`config.mk`:
```
export PLATFORM = ihp-sg13g2
export DESIGN_NAME = control_sequencer
export DESIGN_NICKNAME = d
export VERILOG_FILES = /design/src/rtl/control_sequencer.sv
export SDC_FILE = /design/constraint.sdc
export NUM_CORES = 1
export LEC_CHECK = 0
export BUFFER_PORTS_ARGS = -buffer_cell sg13g2_buf_4
export CORE_AREA = 22 22 85 88
export CTS_CLUSTER_DIAMETER = 80
export CTS_CLUSTER_SIZE = 4
export DETAILED_ROUTE_END_ITERATION = 16
export DIE_AREA = 0 0 107 110
export SKIP_LAST_GASP = 1
export SYNTH_ARGS = -nofsm -noshare
export SYNTH_HDL_FRONTEND = slang
export SYNTH_SLANG_ARGS = --single-unit
```
`constraint.sdc`:
```
create_clock -name clk -period 2.28 [get_ports clk]
set_input_delay 0.342 -clock clk [delete_from_list [all_inputs] [get_ports clk]]
set_output_delay 0.342 -clock clk [all_outputs]
set_load 0.02 [all_outputs]
```
`src/rtl/control_sequencer.sv`:
```
// control_sequencer
// Instruction-cycle controller for the 4-bit microcontroller. It sits directly
// downstream of the 2-bit T-state counter. It fetches one 8-bit instruction per
// four-clock machine cycle and decodes that instruction into per-T-state
// datapath strobes. It also resolves jumps and branches, and it handles halt.
//
// Build option: define SEQ_CALL_EN to add a 4-bit return register. With it,
// opcode C is CALL and opcode D is RET. Without it, C and D behave as NOP.
//
// Ports
//   clk         in   system clock, rising edge
//   reset_n     in   asynchronous active-low reset
//   t_state     in   [1:0] T-state from the timing counter (0=T0 .. 3=T3)
//   instr_in    in   [7:0] program-memory read data at address pc_out
//   zero_flag   in   ALU zero flag (registered in the datapath)
//   carry_flag  in   ALU carry flag (registered in the datapath)
//   pc_out      out  [3:0] program counter / memory address
//   ir_out      out  [7:0] instruction register {opcode, imm}
//   mem_rd      out  program-memory read strobe (T0 of every RUN cycle)
//   alu_op      out  [2:0] ADD/SUB/AND/OR/XOR/NOT select, from ir_out
//   acc_src     out  0 = ALU result, 1 = imm
//   acc_we      out  accumulator write enable (T2)
//   out_we      out  output-port register write enable (T2)
//   halted      out  high while in HALT
//   state_dbg   out  [1:0] FSM state (0 SYNC, 1 RUN, 2 HALT) for observation

module control_sequencer (
  input  logic       clk,
  input  logic       reset_n,
  input  logic [1:0] t_state,
  input  logic [7:0] instr_in,
  input  logic       zero_flag,
  input  logic       carry_flag,
  output logic [3:0] pc_out,
  output logic [7:0] ir_out,
  output logic       mem_rd,
  output logic [2:0] alu_op,
  output logic       acc_src,
  output logic       acc_we,
  output logic       out_we,
  output logic       halted,
  output logic [1:0] state_dbg
);

  typedef enum logic [1:0] {
    ST_SYNC = 2'd0,
    ST_RUN  = 2'd1,
    ST_HALT = 2'd2
  } state_t;

  localparam logic [3:0] OP_LDI = 4'h1;
  localparam logic [3:0] OP_ADD = 4'h2;
  localparam logic [3:0] OP_SUB = 4'h3;
  localparam logic [3:0] OP_AND = 4'h4;
  localparam logic [3:0] OP_OR  = 4'h5;
  localparam logic [3:0] OP_XOR = 4'h6;
  localparam logic [3:0] OP_NOT = 4'h7;
  localparam logic [3:0] OP_OUT = 4'h8;
  localparam logic [3:0] OP_JMP = 4'h9;
  localparam logic [3:0] OP_JZ  = 4'hA;
  localparam logic [3:0] OP_JC  = 4'hB;
  localparam logic [3:0] OP_HLT = 4'hF;
`ifdef SEQ_CALL_EN
  localparam logic [3:0] OP_CALL = 4'hC;
  localparam logic [3:0] OP_RET  = 4'hD;
`endif

  state_t     state;
  logic [3:0] opcode;
  logic [3:0] imm;
  logic [3:0] pc_inc;
  logic [3:0] next_pc;
  logic       run;
  logic       is_acc_op;

`ifdef SEQ_CALL_EN
  logic [3:0] ret_q;
`endif

  assign opcode    = ir_out[7:4];
  assign imm       = ir_out[3:0];
  assign pc_inc    = pc_out + 4'd1;   // 4-bit add, so F wraps to 0
  assign run       = (state == ST_RUN);
  assign state_dbg = state;

  // Next PC is derived from ir_out only. The branch flags are consumed
  // at the edge that ends T3, which is the only edge that loads pc_out.
  always_comb begin
    next_pc = pc_inc;
    case (opcode)
      OP_JMP:  next_pc = imm;
      OP_JZ:   next_pc = zero_flag  ? imm : pc_inc;
      OP_JC:   next_pc = carry_flag ? imm : pc_inc;
`ifdef SEQ_CALL_EN
      OP_CALL: next_pc = imm;
      OP_RET:  next_pc = ret_q;
`endif
      default: next_pc = pc_inc;
    endcase
  end

  // The ALU select and the accumulator source are pure decodes of ir_out.
  // They have no dependency on instr_in, so they only change when the IR loads.
  always_comb begin
    alu_op = 3'b000;
    case (opcode)
      OP_ADD:  alu_op = 3'b000;
      OP_SUB:  alu_op = 3'b001;
      OP_AND:  alu_op = 3'b010;
      OP_OR:   alu_op = 3'b011;
      OP_XOR:  alu_op = 3'b100;
      OP_NOT:  alu_op = 3'b101;
      default: alu_op = 3'b000;
    endcase
  end

  assign acc_src   = (opcode == OP_LDI);
  assign is_acc_op = (opcode >= OP_LDI) && (opcode <= OP_NOT);

  // The strobes are active only in RUN. During SYNC and HALT they are all low.
  assign mem_rd = run && (t_state == 2'd0);
  assign acc_we = run && (t_state == 2'd2) && is_acc_op;
  assign out_we = run && (t_state == 2'd2) && (opcode == OP_OUT);

  always_ff @(posedge clk or negedge reset_n) begin
    if (!reset_n) begin
      state  <= ST_SYNC;
      pc_out <= 4'h0;
      ir_out <= 8'h00;
      halted <= 1'b0;
`ifdef SEQ_CALL_EN
      ret_q  <= 4'h0;
`endif
    end else begin
      case (state)
        // Wait for T3 so that the first RUN cycle is aligned to T0.
        ST_SYNC: begin
          if (t_state == 2'd3) state <= ST_RUN;
        end
        ST_RUN: begin
          if (t_state == 2'd1) ir_out <= instr_in;
          if (t_state == 2'd3) begin
            if (opcode == OP_HLT) begin
              // HALT keeps the HLT address in pc_out.
              state  <= ST_HALT;
              halted <= 1'b1;
            end else begin
              pc_out <= next_pc;
            end
`ifdef SEQ_CALL_EN
            // A nested CALL overwrites the return address.
            if (opcode == OP_CALL) ret_q <= pc_inc;
`endif
          end
        end
        ST_HALT: begin
          // Reset is the only way out of HALT.
          halted <= 1'b1;
        end
        default: state <= ST_SYNC;
      endcase
    end
  end

endmodule

```
Word level (Yosys, flattened, before mapping)

Cells that the tools add are included.
W data, S select, Z words.

Register bits after elaboration: 15
Input bits: 14
Output and inout port bits: 22
Word-level logic and storage cells: 51

$add $sub $neg: 1
Order comparisons: 2
Eq/ne operators: 19
Mux-type cells: 11
Bitwise operators: 2
Reductions and logical operators: 12

Operators with widths:

| kind                  | number |
|---|---|
| $eq A4 B4 Y1 const B  | 5 |
| $eq A4 B3 Y1 const B  | 4 |
| $pmux W3 S5           | 1 |
| $pmux W4 S3           | 1 |
| $mux W4               | 2 |
| $eq A2 B2 Y1 const B  | 3 |
| $mux W2               | 3 |
| $pmux W2 S3           | 1 |
| $reduce_and A3 Y1     | 2 |
| $logic_and A1 B1 Y1   | 5 |
| $add A4 B1 Y4 const B | 1 |
| $eq A2 B1 Y1 const B  | 2 |
| $eq A4 B1 Y1 const B  | 1 |
| $eq A4 B2 Y1 const B  | 1 |
| $ge A4 B1 Y1 const B  | 1 |
| $le A4 B3 Y1 const B  | 1 |
| $logic_not A2 Y1      | 2 |
| $ne A2 B1 Y1 const B  | 2 |
| $reduce_and A4 Y1     | 1 |
| $mux W1               | 2 |
| $ne A2 B2 Y1 const B  | 1 |
| $not A1 Y1            | 2 |
| $pmux W1 S2           | 1 |
| $reduce_and A2 Y1     | 1 |
| $reduce_bool A2 Y1    | 1 |

Longest topological paths before layout

Gate-level depths: netlist of the first run.

Depth after elaboration: 4
Gate-level depth with buffers: 5

Least setup slack after synthesis of the first run

No wires, ideal clock.

Kind: register -> output
Start point: register state[0], in the netlist state_dbg[0]
End point: output acc_we
Arrival: 805 ps
Data required time: 1938 ps
Slack: 1133 ps
Cell stages (with the launch flop): 5
Cells stage by stage: dfrbpq_1 > nand2b_1 > nor2_1 > nand2_1 > nor3_1

Longest elaborated chain between the ends: 3

RTL lines:

| what                             | line | source |
|---|---|---|
| from (decl)                      | 68   | `state_t state;` |
| from (signal assigned)           | 127  | `state <= ST_SYNC;` |
| from (signal assigned)           | 138  | `if (t_state == 2'd3) state <= ST_RUN;` |
| from (signal assigned)           | 145  | `state <= ST_HALT;` |
| $eq A2 B1 Y1                     | 83   | `assign run = (state == ST_RUN);` |
| $logic_and A1 B1 Y1 (2 in a row) | 122  | `assign acc_we = run && (t_state == 2'd2) && is_acc_op;` |
| to (decl)                        | 39   | `output logic acc_we,` |

No other way between the ends.

Final worst setup path of the first run

Same ends and word-level chain as after synthesis.

==> results of run 1 <==
[critical path, stage by stage, from the launching register on]
cell and delay (ns):
dfrbpq_1 0.23, nand2b_1 0.18, nor2_1 0.13, nand2_1 0.08
nor3_1 0.12, buf_4 0.13
[worst max-delay path by stage]
stage	depth (start not counted)	start	end
6_report	5	state_dbg[0]$_DFFE_PN0P_	acc_we
5_1_grt	5	state_dbg[0]$_DFFE_PN0P_	acc_we
4_1_cts	5	state_dbg[1]$_DFFE_PN0P_	acc_we
3_5_place_dp	5	t_state[0]	ir_out[4]$_DFFE_PN0P_
3_3_place_gp	5	t_state[0]	ir_out[3]$_DFFE_PN0P_
2_1_floorplan	4	state_dbg[0]$_DFFE_PN0P_	acc_we
[registers in the layout, indices dropped and copies added (netlist names)]
name,cells
halted,1
ir_out,8
pc_out,4
state_dbg,2
[logic make-up after synthesis]
| logic type | Yosys count |
|---|---|
| and+or+nand+nor | 37 |
| AOI/OAI and AO/OA | 16 |
| DFF | 15 |
| buffers and inverters | 10 |
| muxes | 5 |
[per-stage QoR]
| step | util [%] | area (sq um) | total power [mW] |
|---|---|---|---|
| after CTS | 48.77 | 1970 | 0.9177 |
| after floorplan | - | 1422 | 0.6582 |
| after global placement | 47.51 | 1920 | 0.8121 |
| after detailed placement | 47.51 | 1920 | 0.8152 |
| after global routing | 48.77 | 1970 | 0.9598 |
| final | 48.77 | 1970 | 0.9073 |
[layout make-up]
| class | count | area [sq um] | share of cell area (%) |
|---|---|---|---|
| clock buffer | 5 | 45.36 | 2.302 |
| clock inverter | 1 | 5.443 | 0.2762 |
| inverter | 8 | 43.55 | 2.210 |
| multi-input combinational | 58 | 611.5 | 31.03 |
| sequential | 15 | 734.8 | 37.29 |
| timing repair buffer | 38 | 529.8 | 26.89 |
[routing by layer]
| layer | wire [um] | global-route usage (%) | share of wire, % |
|---|---|---|---|
| Metal5 | 0 | 0 | 0 |
| Metal4 | 35 | 0 | 1.1 |
| Metal3 | 1329 | 6.146 | 41 |
| Metal2 | 1838 | 10.74 | 57 |
[report_power, final]
part	internal, mW	total (mW)	switching [mW]
combinational	0.159	0.312	0.153
sequential	0.445	0.495	0.0500
clock	0.0445	0.101	0.0563
[cells in the final DEF (no fill, tap or decap), types with 5 or more instances in the layout]
master	Yosys	layout
buf_2	1	5
dfrbpq_1	15	15
nand2_1	8	8
buf_4	0	35
o21ai_1	10	10
nor3_1	7	7
mux2_1	5	5
inv_1	8	9
==> results.toml, run 1 <==
[run_status]
status = "finished clean"

[timing]
period_needed_ns = 1.397
fin_crit_sh_pct = 61.25
setup_viol = 0
tightest_slew_ns = 0.2340
drv_fanout = 0
hold_violations = 0
finClkSkew_ns = 0.003542
grt_setup_unrepaired = "no"
hold_slack_ns = 0.3151
layout_setup_ws_ns = 0.8835
fin_setup_tns_ns = 0
relSlewSlack_pct = 90.67
clock.fmax_mhz = 716.1
drv_slew = 0

[critical_path]
start_kind = "flop"
cp.required_ns = 1.94
arrival_ns = 1.05
reg2reg_depth = 4
r2r_end = "ir_out[4]$_DFFE_PN0P_"
critical_path_class = "flop to output port"
reg2reg_from = "state_dbg[0]$_DFFE_PN0P_"
crit_fanout = 5
worst_setup_path_end_kind = "output port"
r2r_setup_slack_ns = 1.13

[global_route]
antenna_found_initial = 0
grt_pass1_vias = 763
grt_pass1_wl_um = 4996
grt_max_degree = 9
grt_use_total_pct = 4.097
overflow = 0

[placement]
place_hpwl_um = 2642
place_ws_ns = 1.081
gp_congestion = 0.5128
dp_cells = 119
port_buffers = 35

[logic_synthesis]
syn_avg_cell_area_sq_um = 17.14
synth-xor-area-share_pct = 0
yosys-top-cells-count = "dfrbpq_1 (15), o21ai_1 (10), inv_1 (8), nand2_1 (8), nor3_1 (7)"
syn_inst = 83
synth_mux_area_share_pct = 6.378
synthSimpleGateAreaFrac_pct = 25.77
synth.ff_latch_count = 15
yosysSeqAreaShare_pct = 51.66
yosysTopAreaCell = "dfrbpq_1"
syn_nets = 97
synth_top_area_share_pct = 51.66
synth_compound_area_share_pct = 10.83
synth_area_sq_um = 1422
synthFlopType = "dfrbpq_1"
yosysUniqueCellTypes = 24
synthTopCellsByArea = "dfrbpq_1 (52%), mux2_1 (6.4%), o21ai_1 (6.4%), nor3_1 (4.5%), nand2_1 (4.1%)"
yosysWarnings = 1
yosysMostFrequentCell = "dfrbpq_1"
synth_comb_area_leader = "simple AND/OR/NAND/NOR gates"

[clock_network]
cts_resized = 0
path_clk_slew_ns = 0.04
htree_levels = 2
clock_sinks = 15
cts-root-buf = "buf_2"
clk_path_buf_depth = 2
clock_latency_ns = 0.18
numCtsBuffers = 5
postCtsHoldBufs = 0
postCtsSetupBuffers = 0
cts_tree = "done"

[floorplan]
die_w_um = 107
nWellTaps = 0
coreArea_sq_um = 4041
die_h_um = 110
start_util_pct = 35.20
rows = 17
num_io_pins = 36
dieArea_sq_um = 11770

[cells_and_area]
nets = 140
area_growth_syn_to_layout_pct = 38.52
antennaDiodeCount = 0
fin_cells = 125
drive_gt1_share_pct = 33.60
n_fill_cell = 239

[power_and_ir_drop]
irDropWorstVdd_mv = 3.560
p_leak_nw = 142.5
power_density_nw_per_um2 = 460.5

[drt]
vias = 699
finalWirelength_um = 3203
drt_iter0_markers = 60
avgRoutedWirePerCell_um = 25.62
first_pass_iters = 4
avgViaCountPerCell = 5.592
drc_errors = 0
postRouteAntennaNets = 0

[hold_path]
hold_depth = 1
worstHoldPathType = "flop to flop"
holdPathEnd = "halted$_DFFE_PN0P_"
hp-start = "halted$_DFFE_PN0P_"

[job]
maxCapViolCount = 0
Power figures use the tool's default switching activity.
==> run 2: changes to the inputs <==
==> constraint.sdc (replaced) <==
create_clock -name clk -period 1.36 [get_ports clk]
set_input_delay 0.204 -clock clk [delete_from_list [all_inputs] [get_ports clk]]
set_output_delay 0.204 -clock clk [all_outputs]
set_load 0.02 [all_outputs]
==> run 2 against run 1 <==
  * Setup slack got worse by 0.75 ns
  * Hold slack got worse by 0.14 ns
  * Via count decreased by 0.29%
  * Clock-buffer cell count unchanged
  * Wire length increased by 1.7%
  * Combinational power increased by 68%
  * Cell area increased by 0.37%
  * Largest cell class unchanged
==> results.toml, run 2 (synthesized netlist as in run 1, its figures left out) <==
[cells_and_area]
drive_gt1_share_pct = 33.33
most-common-layout-cells = "buf_4 (35), dfrbpq_1 (15), o21ai_1 (10), inv_1 (9), nand2_1 (8)"
n_fill_cell = 255
largest_register_ffs = 8
nets = 141
final_common_cell = "buf_4"
fin_util_pct = 48.94
area_growth_syn_to_layout_pct = 39.03
regMostFlops = "ir_out"
antennaDiodeCount = 0

[power_and_ir_drop]
netSwitchingPower_mw = 0.4379
clockPowerShare_pct = 11.2
power_density_nw_per_um2 = 771.0
comb_power_share_pct = 34.4
total_power_mw = 1.525
swShare_pct = 28.72
p_int_mw = 1.087
power_frac_seq_pct = 54.4
p_leak_nw = 139.8
irDropWorstVdd_mv = 4.951

[run_status]
status = "finished clean"

[timing]
fin_crit_sh_pct = 89.94
drv_fanout = 0
hold_slack_ns = 0.1783
fin_setup_tns_ns = 0
drv_slew = 0
clock.fmax_mhz = 817.5
grt_setup_unrepaired = "no"
finClkSkew_ns = 0.004923
hold_violations = 0
setup_viol = 0
tightest_slew_ns = 0.3341
relSlewSlack_pct = 86.68
period_needed_ns = 1.223

[floorplan]
die_h_um = 110
num_io_pins = 36
start_util_pct = 35.20
dieArea_sq_um = 11770
coreArea_sq_um = 4041
nWellTaps = 0
rows = 17
die_w_um = 107

[drt]
vias = 697
drc_errors = 0
avgViaCountPerCell = 5.532
avgRoutedWirePerCell_um = 25.87
first_pass_iters = 4
postRouteAntennaNets = 0
finalWirelength_um = 3259
drt_iter0_markers = 43

[clock_network]
cts_resized = 0
numCtsBuffers = 5
path_clk_slew_ns = 0.05
clk_path_buf_depth = 2
cts-root-buf = "buf_2"
htree_levels = 2
postCtsHoldBufs = 0
postCtsSetupBuffers = 0
cts_tree = "done"
clock_sinks = 15
clock_latency_ns = 0.18

[critical_path]
cp.required_ns = 1.16
crit_fanout = 5
start_kind = "flop"
endpoint = "acc_we"
reg2reg_from = "state_dbg[1]$_DFFE_PN0P_"
reg2reg_depth = 5
r2r_end = "ir_out[5]$_DFFE_PN0P_"
arrival_ns = 1.02
r2r_setup_slack_ns = 0.24
critical_path_class = "flop to output port"
worstSetupStartpoint = "state_dbg[1]$_DFFE_PN0P_"
worst_setup_path_end_kind = "output port"

[global_route]
overflow = 0
grt_use_total_pct = 4.133
grt_pass1_vias = 721
grt_max_degree = 9
grt_pass1_wl_um = 5011
antenna_found_initial = 0

[hold_path]
hold_depth = 3
worstHoldPathType = "input pin to flop"

[job]
maxCapViolCount = 0

[placement]
port_buffers = 35
place_hpwl_um = 2712
gp_congestion = 0.5077
==> run 2: cell types whose count changed in the layout (fill, tap and decap cells not counted), sizes merged <==
cell / delta
buf: +1
==> run 2: critical path, stage by stage (launching register included) <==
cell and delay, ns:
dfrbpq_1 0.21, nand2b_1 0.19, nor2_1 0.11, nand2_1 0.07, nor3_1 0.12, buf_4 0.14
==> run 2: per-layer routing <==
layer	wire [um]	part of all wire [%]	vias to the layer above	GRT usage (%)
Metal5	0	0	-	0
Metal4	18	0.55	0	0
Metal3	1348	41	4	6.146
Metal2	1893	58	302	10.91
Metal1	-	-	391	-
==> run 2: power groups by stage <==
stage	logic, mW	clock network (mW)	registers, mW
global route	0.569	0.197	0.843
floorplan	0.217	0	0.887
finish	0.524	0.171	0.829
global placement	0.527	0	0.834
detailed placement	0.533	0	0.839
CTS	0.535	0.180	0.832
==> run 2: stage by stage <==
step                      instances  setup WS [ns]  instance area, sq um
final                           126         0.1368                  1978
after global routing            126        0.01763                  1978
after CTS                       126         0.1205                  1978
after detailed placement        120         0.2583                  1927
after global placement          120         0.3164                  1927
after floorplan                  83         0.3512                  1422
==> run 2: worst min-delay path by stage <==
stage	start	end	slack [ns]
after floorplan	reset_n	halted$_DFFE_PN0P_	0.30
after global placement	state_dbg[1]$_DFFE_PN0P_	state_dbg[0]$_DFFE_PN0P_	0.30
after detailed placement	halted$_DFFE_PN0P_	halted$_DFFE_PN0P_	0.30
after CTS	instr_in[6]	ir_out[6]$_DFFE_PN0P_	0.17
after global routing	instr_in[1]	ir_out[1]$_DFFE_PN0P_	0.16
final	instr_in[6]	ir_out[6]$_DFFE_PN0P_	0.18
==> run 2: final cells by class <==
| cell class | count | area (sq um) | share of cell area (%) |
|---|---|---|---|
| multi-input combinational | 58 | 611.5 | 30.92 |
| timing repair buffer | 39 | 537.1 | 27.16 |
| clock inverter | 1 | 5.443 | 0.2752 |
| clock buffer | 5 | 45.36 | 2.294 |
| inverter | 8 | 43.55 | 2.202 |
| sequential | 15 | 734.8 | 37.16 |
==> run 3: changes to the inputs <==
--- a/config.mk
+++ b/config.mk
@@ -6,11 +6,12 @@
 export NUM_CORES = 1
 export LEC_CHECK = 0
 export BUFFER_PORTS_ARGS = -buffer_cell sg13g2_buf_4
-export CORE_AREA = 22 22 85 88
+export CORE_AREA = 22 22 87 90
 export CTS_CLUSTER_DIAMETER = 80
 export CTS_CLUSTER_SIZE = 4
 export DETAILED_ROUTE_END_ITERATION = 16
-export DIE_AREA = 0 0 107 110
+export DIE_AREA = 0 0 109 112
+export PLACE_DENSITY = 0.7
 export SKIP_LAST_GASP = 1
 export SYNTH_ARGS = -nofsm -noshare
 export SYNTH_HDL_FRONTEND = slang
==> run 3 against run 2 <==
  * Die area grew 3.7%
  * Largest cell class unchanged
  * Wire length shrank 0.49%
  * Non-clock buffer count grew 1
  * Cell count grew 0.79%
  * Flip-flop and latch count is the same
  * Maximum frequency shrank 0.59%
  * Via count grew 3.3%
  * Critical path depth is the same
  * Sequential power is essentially flat
  * Critical path type unchanged
  * Combinational power is essentially flat
==> results.toml, run 3 (synthesized netlist as in run 1, its figures left out) <==
[global_route]
grt_max_degree = 9
antenna_found_initial = 0
grt_use_total_pct = 4.012
grt_pass1_wl_um = 5133
overflow = 0
grt_pass1_vias = 759

[clock_network]
clk_path_buf_depth = 2
postCtsHoldBufs = 0
postCtsSetupBuffers = 0
path_clk_slew_ns = 0.05
clock_latency_ns = 0.19
cts-root-buf = "buf_2"
cts_resized = 0
clock_sinks = 15
numCtsBuffers = 5
cts_tree = "done"
htree_levels = 2

[critical_path]
cp.required_ns = 1.16
worst_setup_path_end_kind = "output port"
crit_fanout = 5
start_kind = "flop"
arrival_ns = 1.03
critical_path_class = "flop to output port"

[drt]
drc_errors = 0
first_pass_iters = 4
drt_iter0_markers = 41
postRouteAntennaNets = 0
vias = 720
avgViaCountPerCell = 5.669
finalWirelength_um = 3243
avgRoutedWirePerCell_um = 25.54

[run_status]
status = "finished clean"

[cells_and_area]
largest_register_ffs = 8
final_area_sq_um = 1985
antennaDiodeCount = 0
most-common-layout-cells = "buf_4 (35), dfrbpq_1 (15), o21ai_1 (10), inv_1 (9), nand2_1 (8)"
n_fill_cell = 251
regMostFlops = "ir_out"
area_growth_syn_to_layout_pct = 39.54
final_common_cell = "buf_4"
regArea_sq_um = 734.8
multi_input_area_sq_um = 611.5
nets = 142
drive_gt1_share_pct = 33.07

[power_and_ir_drop]
power_density_nw_per_um2 = 769.0
p_leak_nw = 149.0
irDropWorstVdd_mv = 5.802

[floorplan]
dieArea_sq_um = 12210
coreArea_sq_um = 4164
start_util_pct = 34.16
die_h_um = 112
rows = 17
num_io_pins = 36
nWellTaps = 0
die_w_um = 109

[timing]
tightest_slew_ns = 0.2351
fin_crit_sh_pct = 90.47
grt_setup_unrepaired = "no"
finClkSkew_ns = 0.002628
period_needed_ns = 1.230
hold_slack_ns = 0.1732
relSlewSlack_pct = 90.62
setup_viol = 0
hold_violations = 0
fin_setup_tns_ns = 0
drv_slew = 0
drv_fanout = 0
clock.fmax_mhz = 812.7

[placement]
gp_congestion = 0.5422
placed_cell_area_sq_um = 1934
place_hpwl_um = 2683
port_buffers = 35

[hold_path]
worstHoldPathType = "input pin to flop"

[job]
maxCapViolCount = 0
-- run 3: cell types whose count changed in the layout (fill, tap and decap cells not counted), sizes merged --
| cell | change |
|---|---|
| buf | +1 |
-- run 3: stage by stage --
step | setup WS, ns | std cells | total power [mW] | utilization (%)
2_1_floorplan | 0.3512 | 83 | 1.104 | -
3_3_place_gp | 0.3743 | 121 | 1.361 | 46.45
3_5_place_dp | 0.3210 | 121 | 1.370 | 46.45
4_1_cts | 0.1135 | 127 | 1.544 | 47.67
5_1_grt | 0.001560 | 127 | 1.619 | 47.67
6_report | 0.1296 | 127 | 1.526 | 47.67
-- run 3: per-layer routing --
layer | global-route usage [%] | wire (um) | vias to the layer above
Metal5 | 0 | 0 | -
Metal4 | 0 | 24 | 0
Metal3 | 6.007 | 1400 | 8
Metal2 | 10.74 | 1818 | 317
Metal1 | - | - | 395
-- run 3: cell type report --
| class | count | share of cell area (%) |
|---|---|---|
| Clock inverter | 1 | 0.2742 |
| Inverter | 8 | 2.194 |
| Clock buffer | 5 | 2.285 |
| Sequential cell | 15 | 37.02 |
| Multi-Input combinational cell | 58 | 30.80 |
| Timing Repair Buffer | 40 | 27.42 |
-- run 3: worst paths after layout --
path	to	from	depth (start not counted)	slack, ns
worst max-delay path	acc_we	state_dbg[1]$_DFFE_PN0P_	5	0.13
worst min-delay path	ir_out[6]$_DFFE_PN0P_	instr_in[6]	3	0.17
worst max register to register	halted$_DFFE_PN0P_	ir_out[5]$_DFFE_PN0P_	4	0.30
worst min register to register	pc_out[1]$_DFFE_PN0P_	pc_out[1]$_DFFE_PN0P_	2	0.32
max in group asynchronous	ir_out[2]$_DFFE_PN0P_	reset_n	2	0.83
min in group asynchronous	ir_out[0]$_DFFE_PN0P_	reset_n	1	0.23
-- run 3: critical path, stage by stage (launching register included) --
cell,delay (ns)
dfrbpq_1,0.22
nand2b_1,0.18
nor2_1,0.12
nand2_1,0.08
nor3_1,0.12
buf_4,0.13
-- run 3: report_power, final --
group / internal (mW) / switching (mW) / total [mW]
Sequential: 0.745 / 0.0831 / 0.828
Clock: 0.0747 / 0.0982 / 0.173
Combinational: 0.268 / 0.258 / 0.525
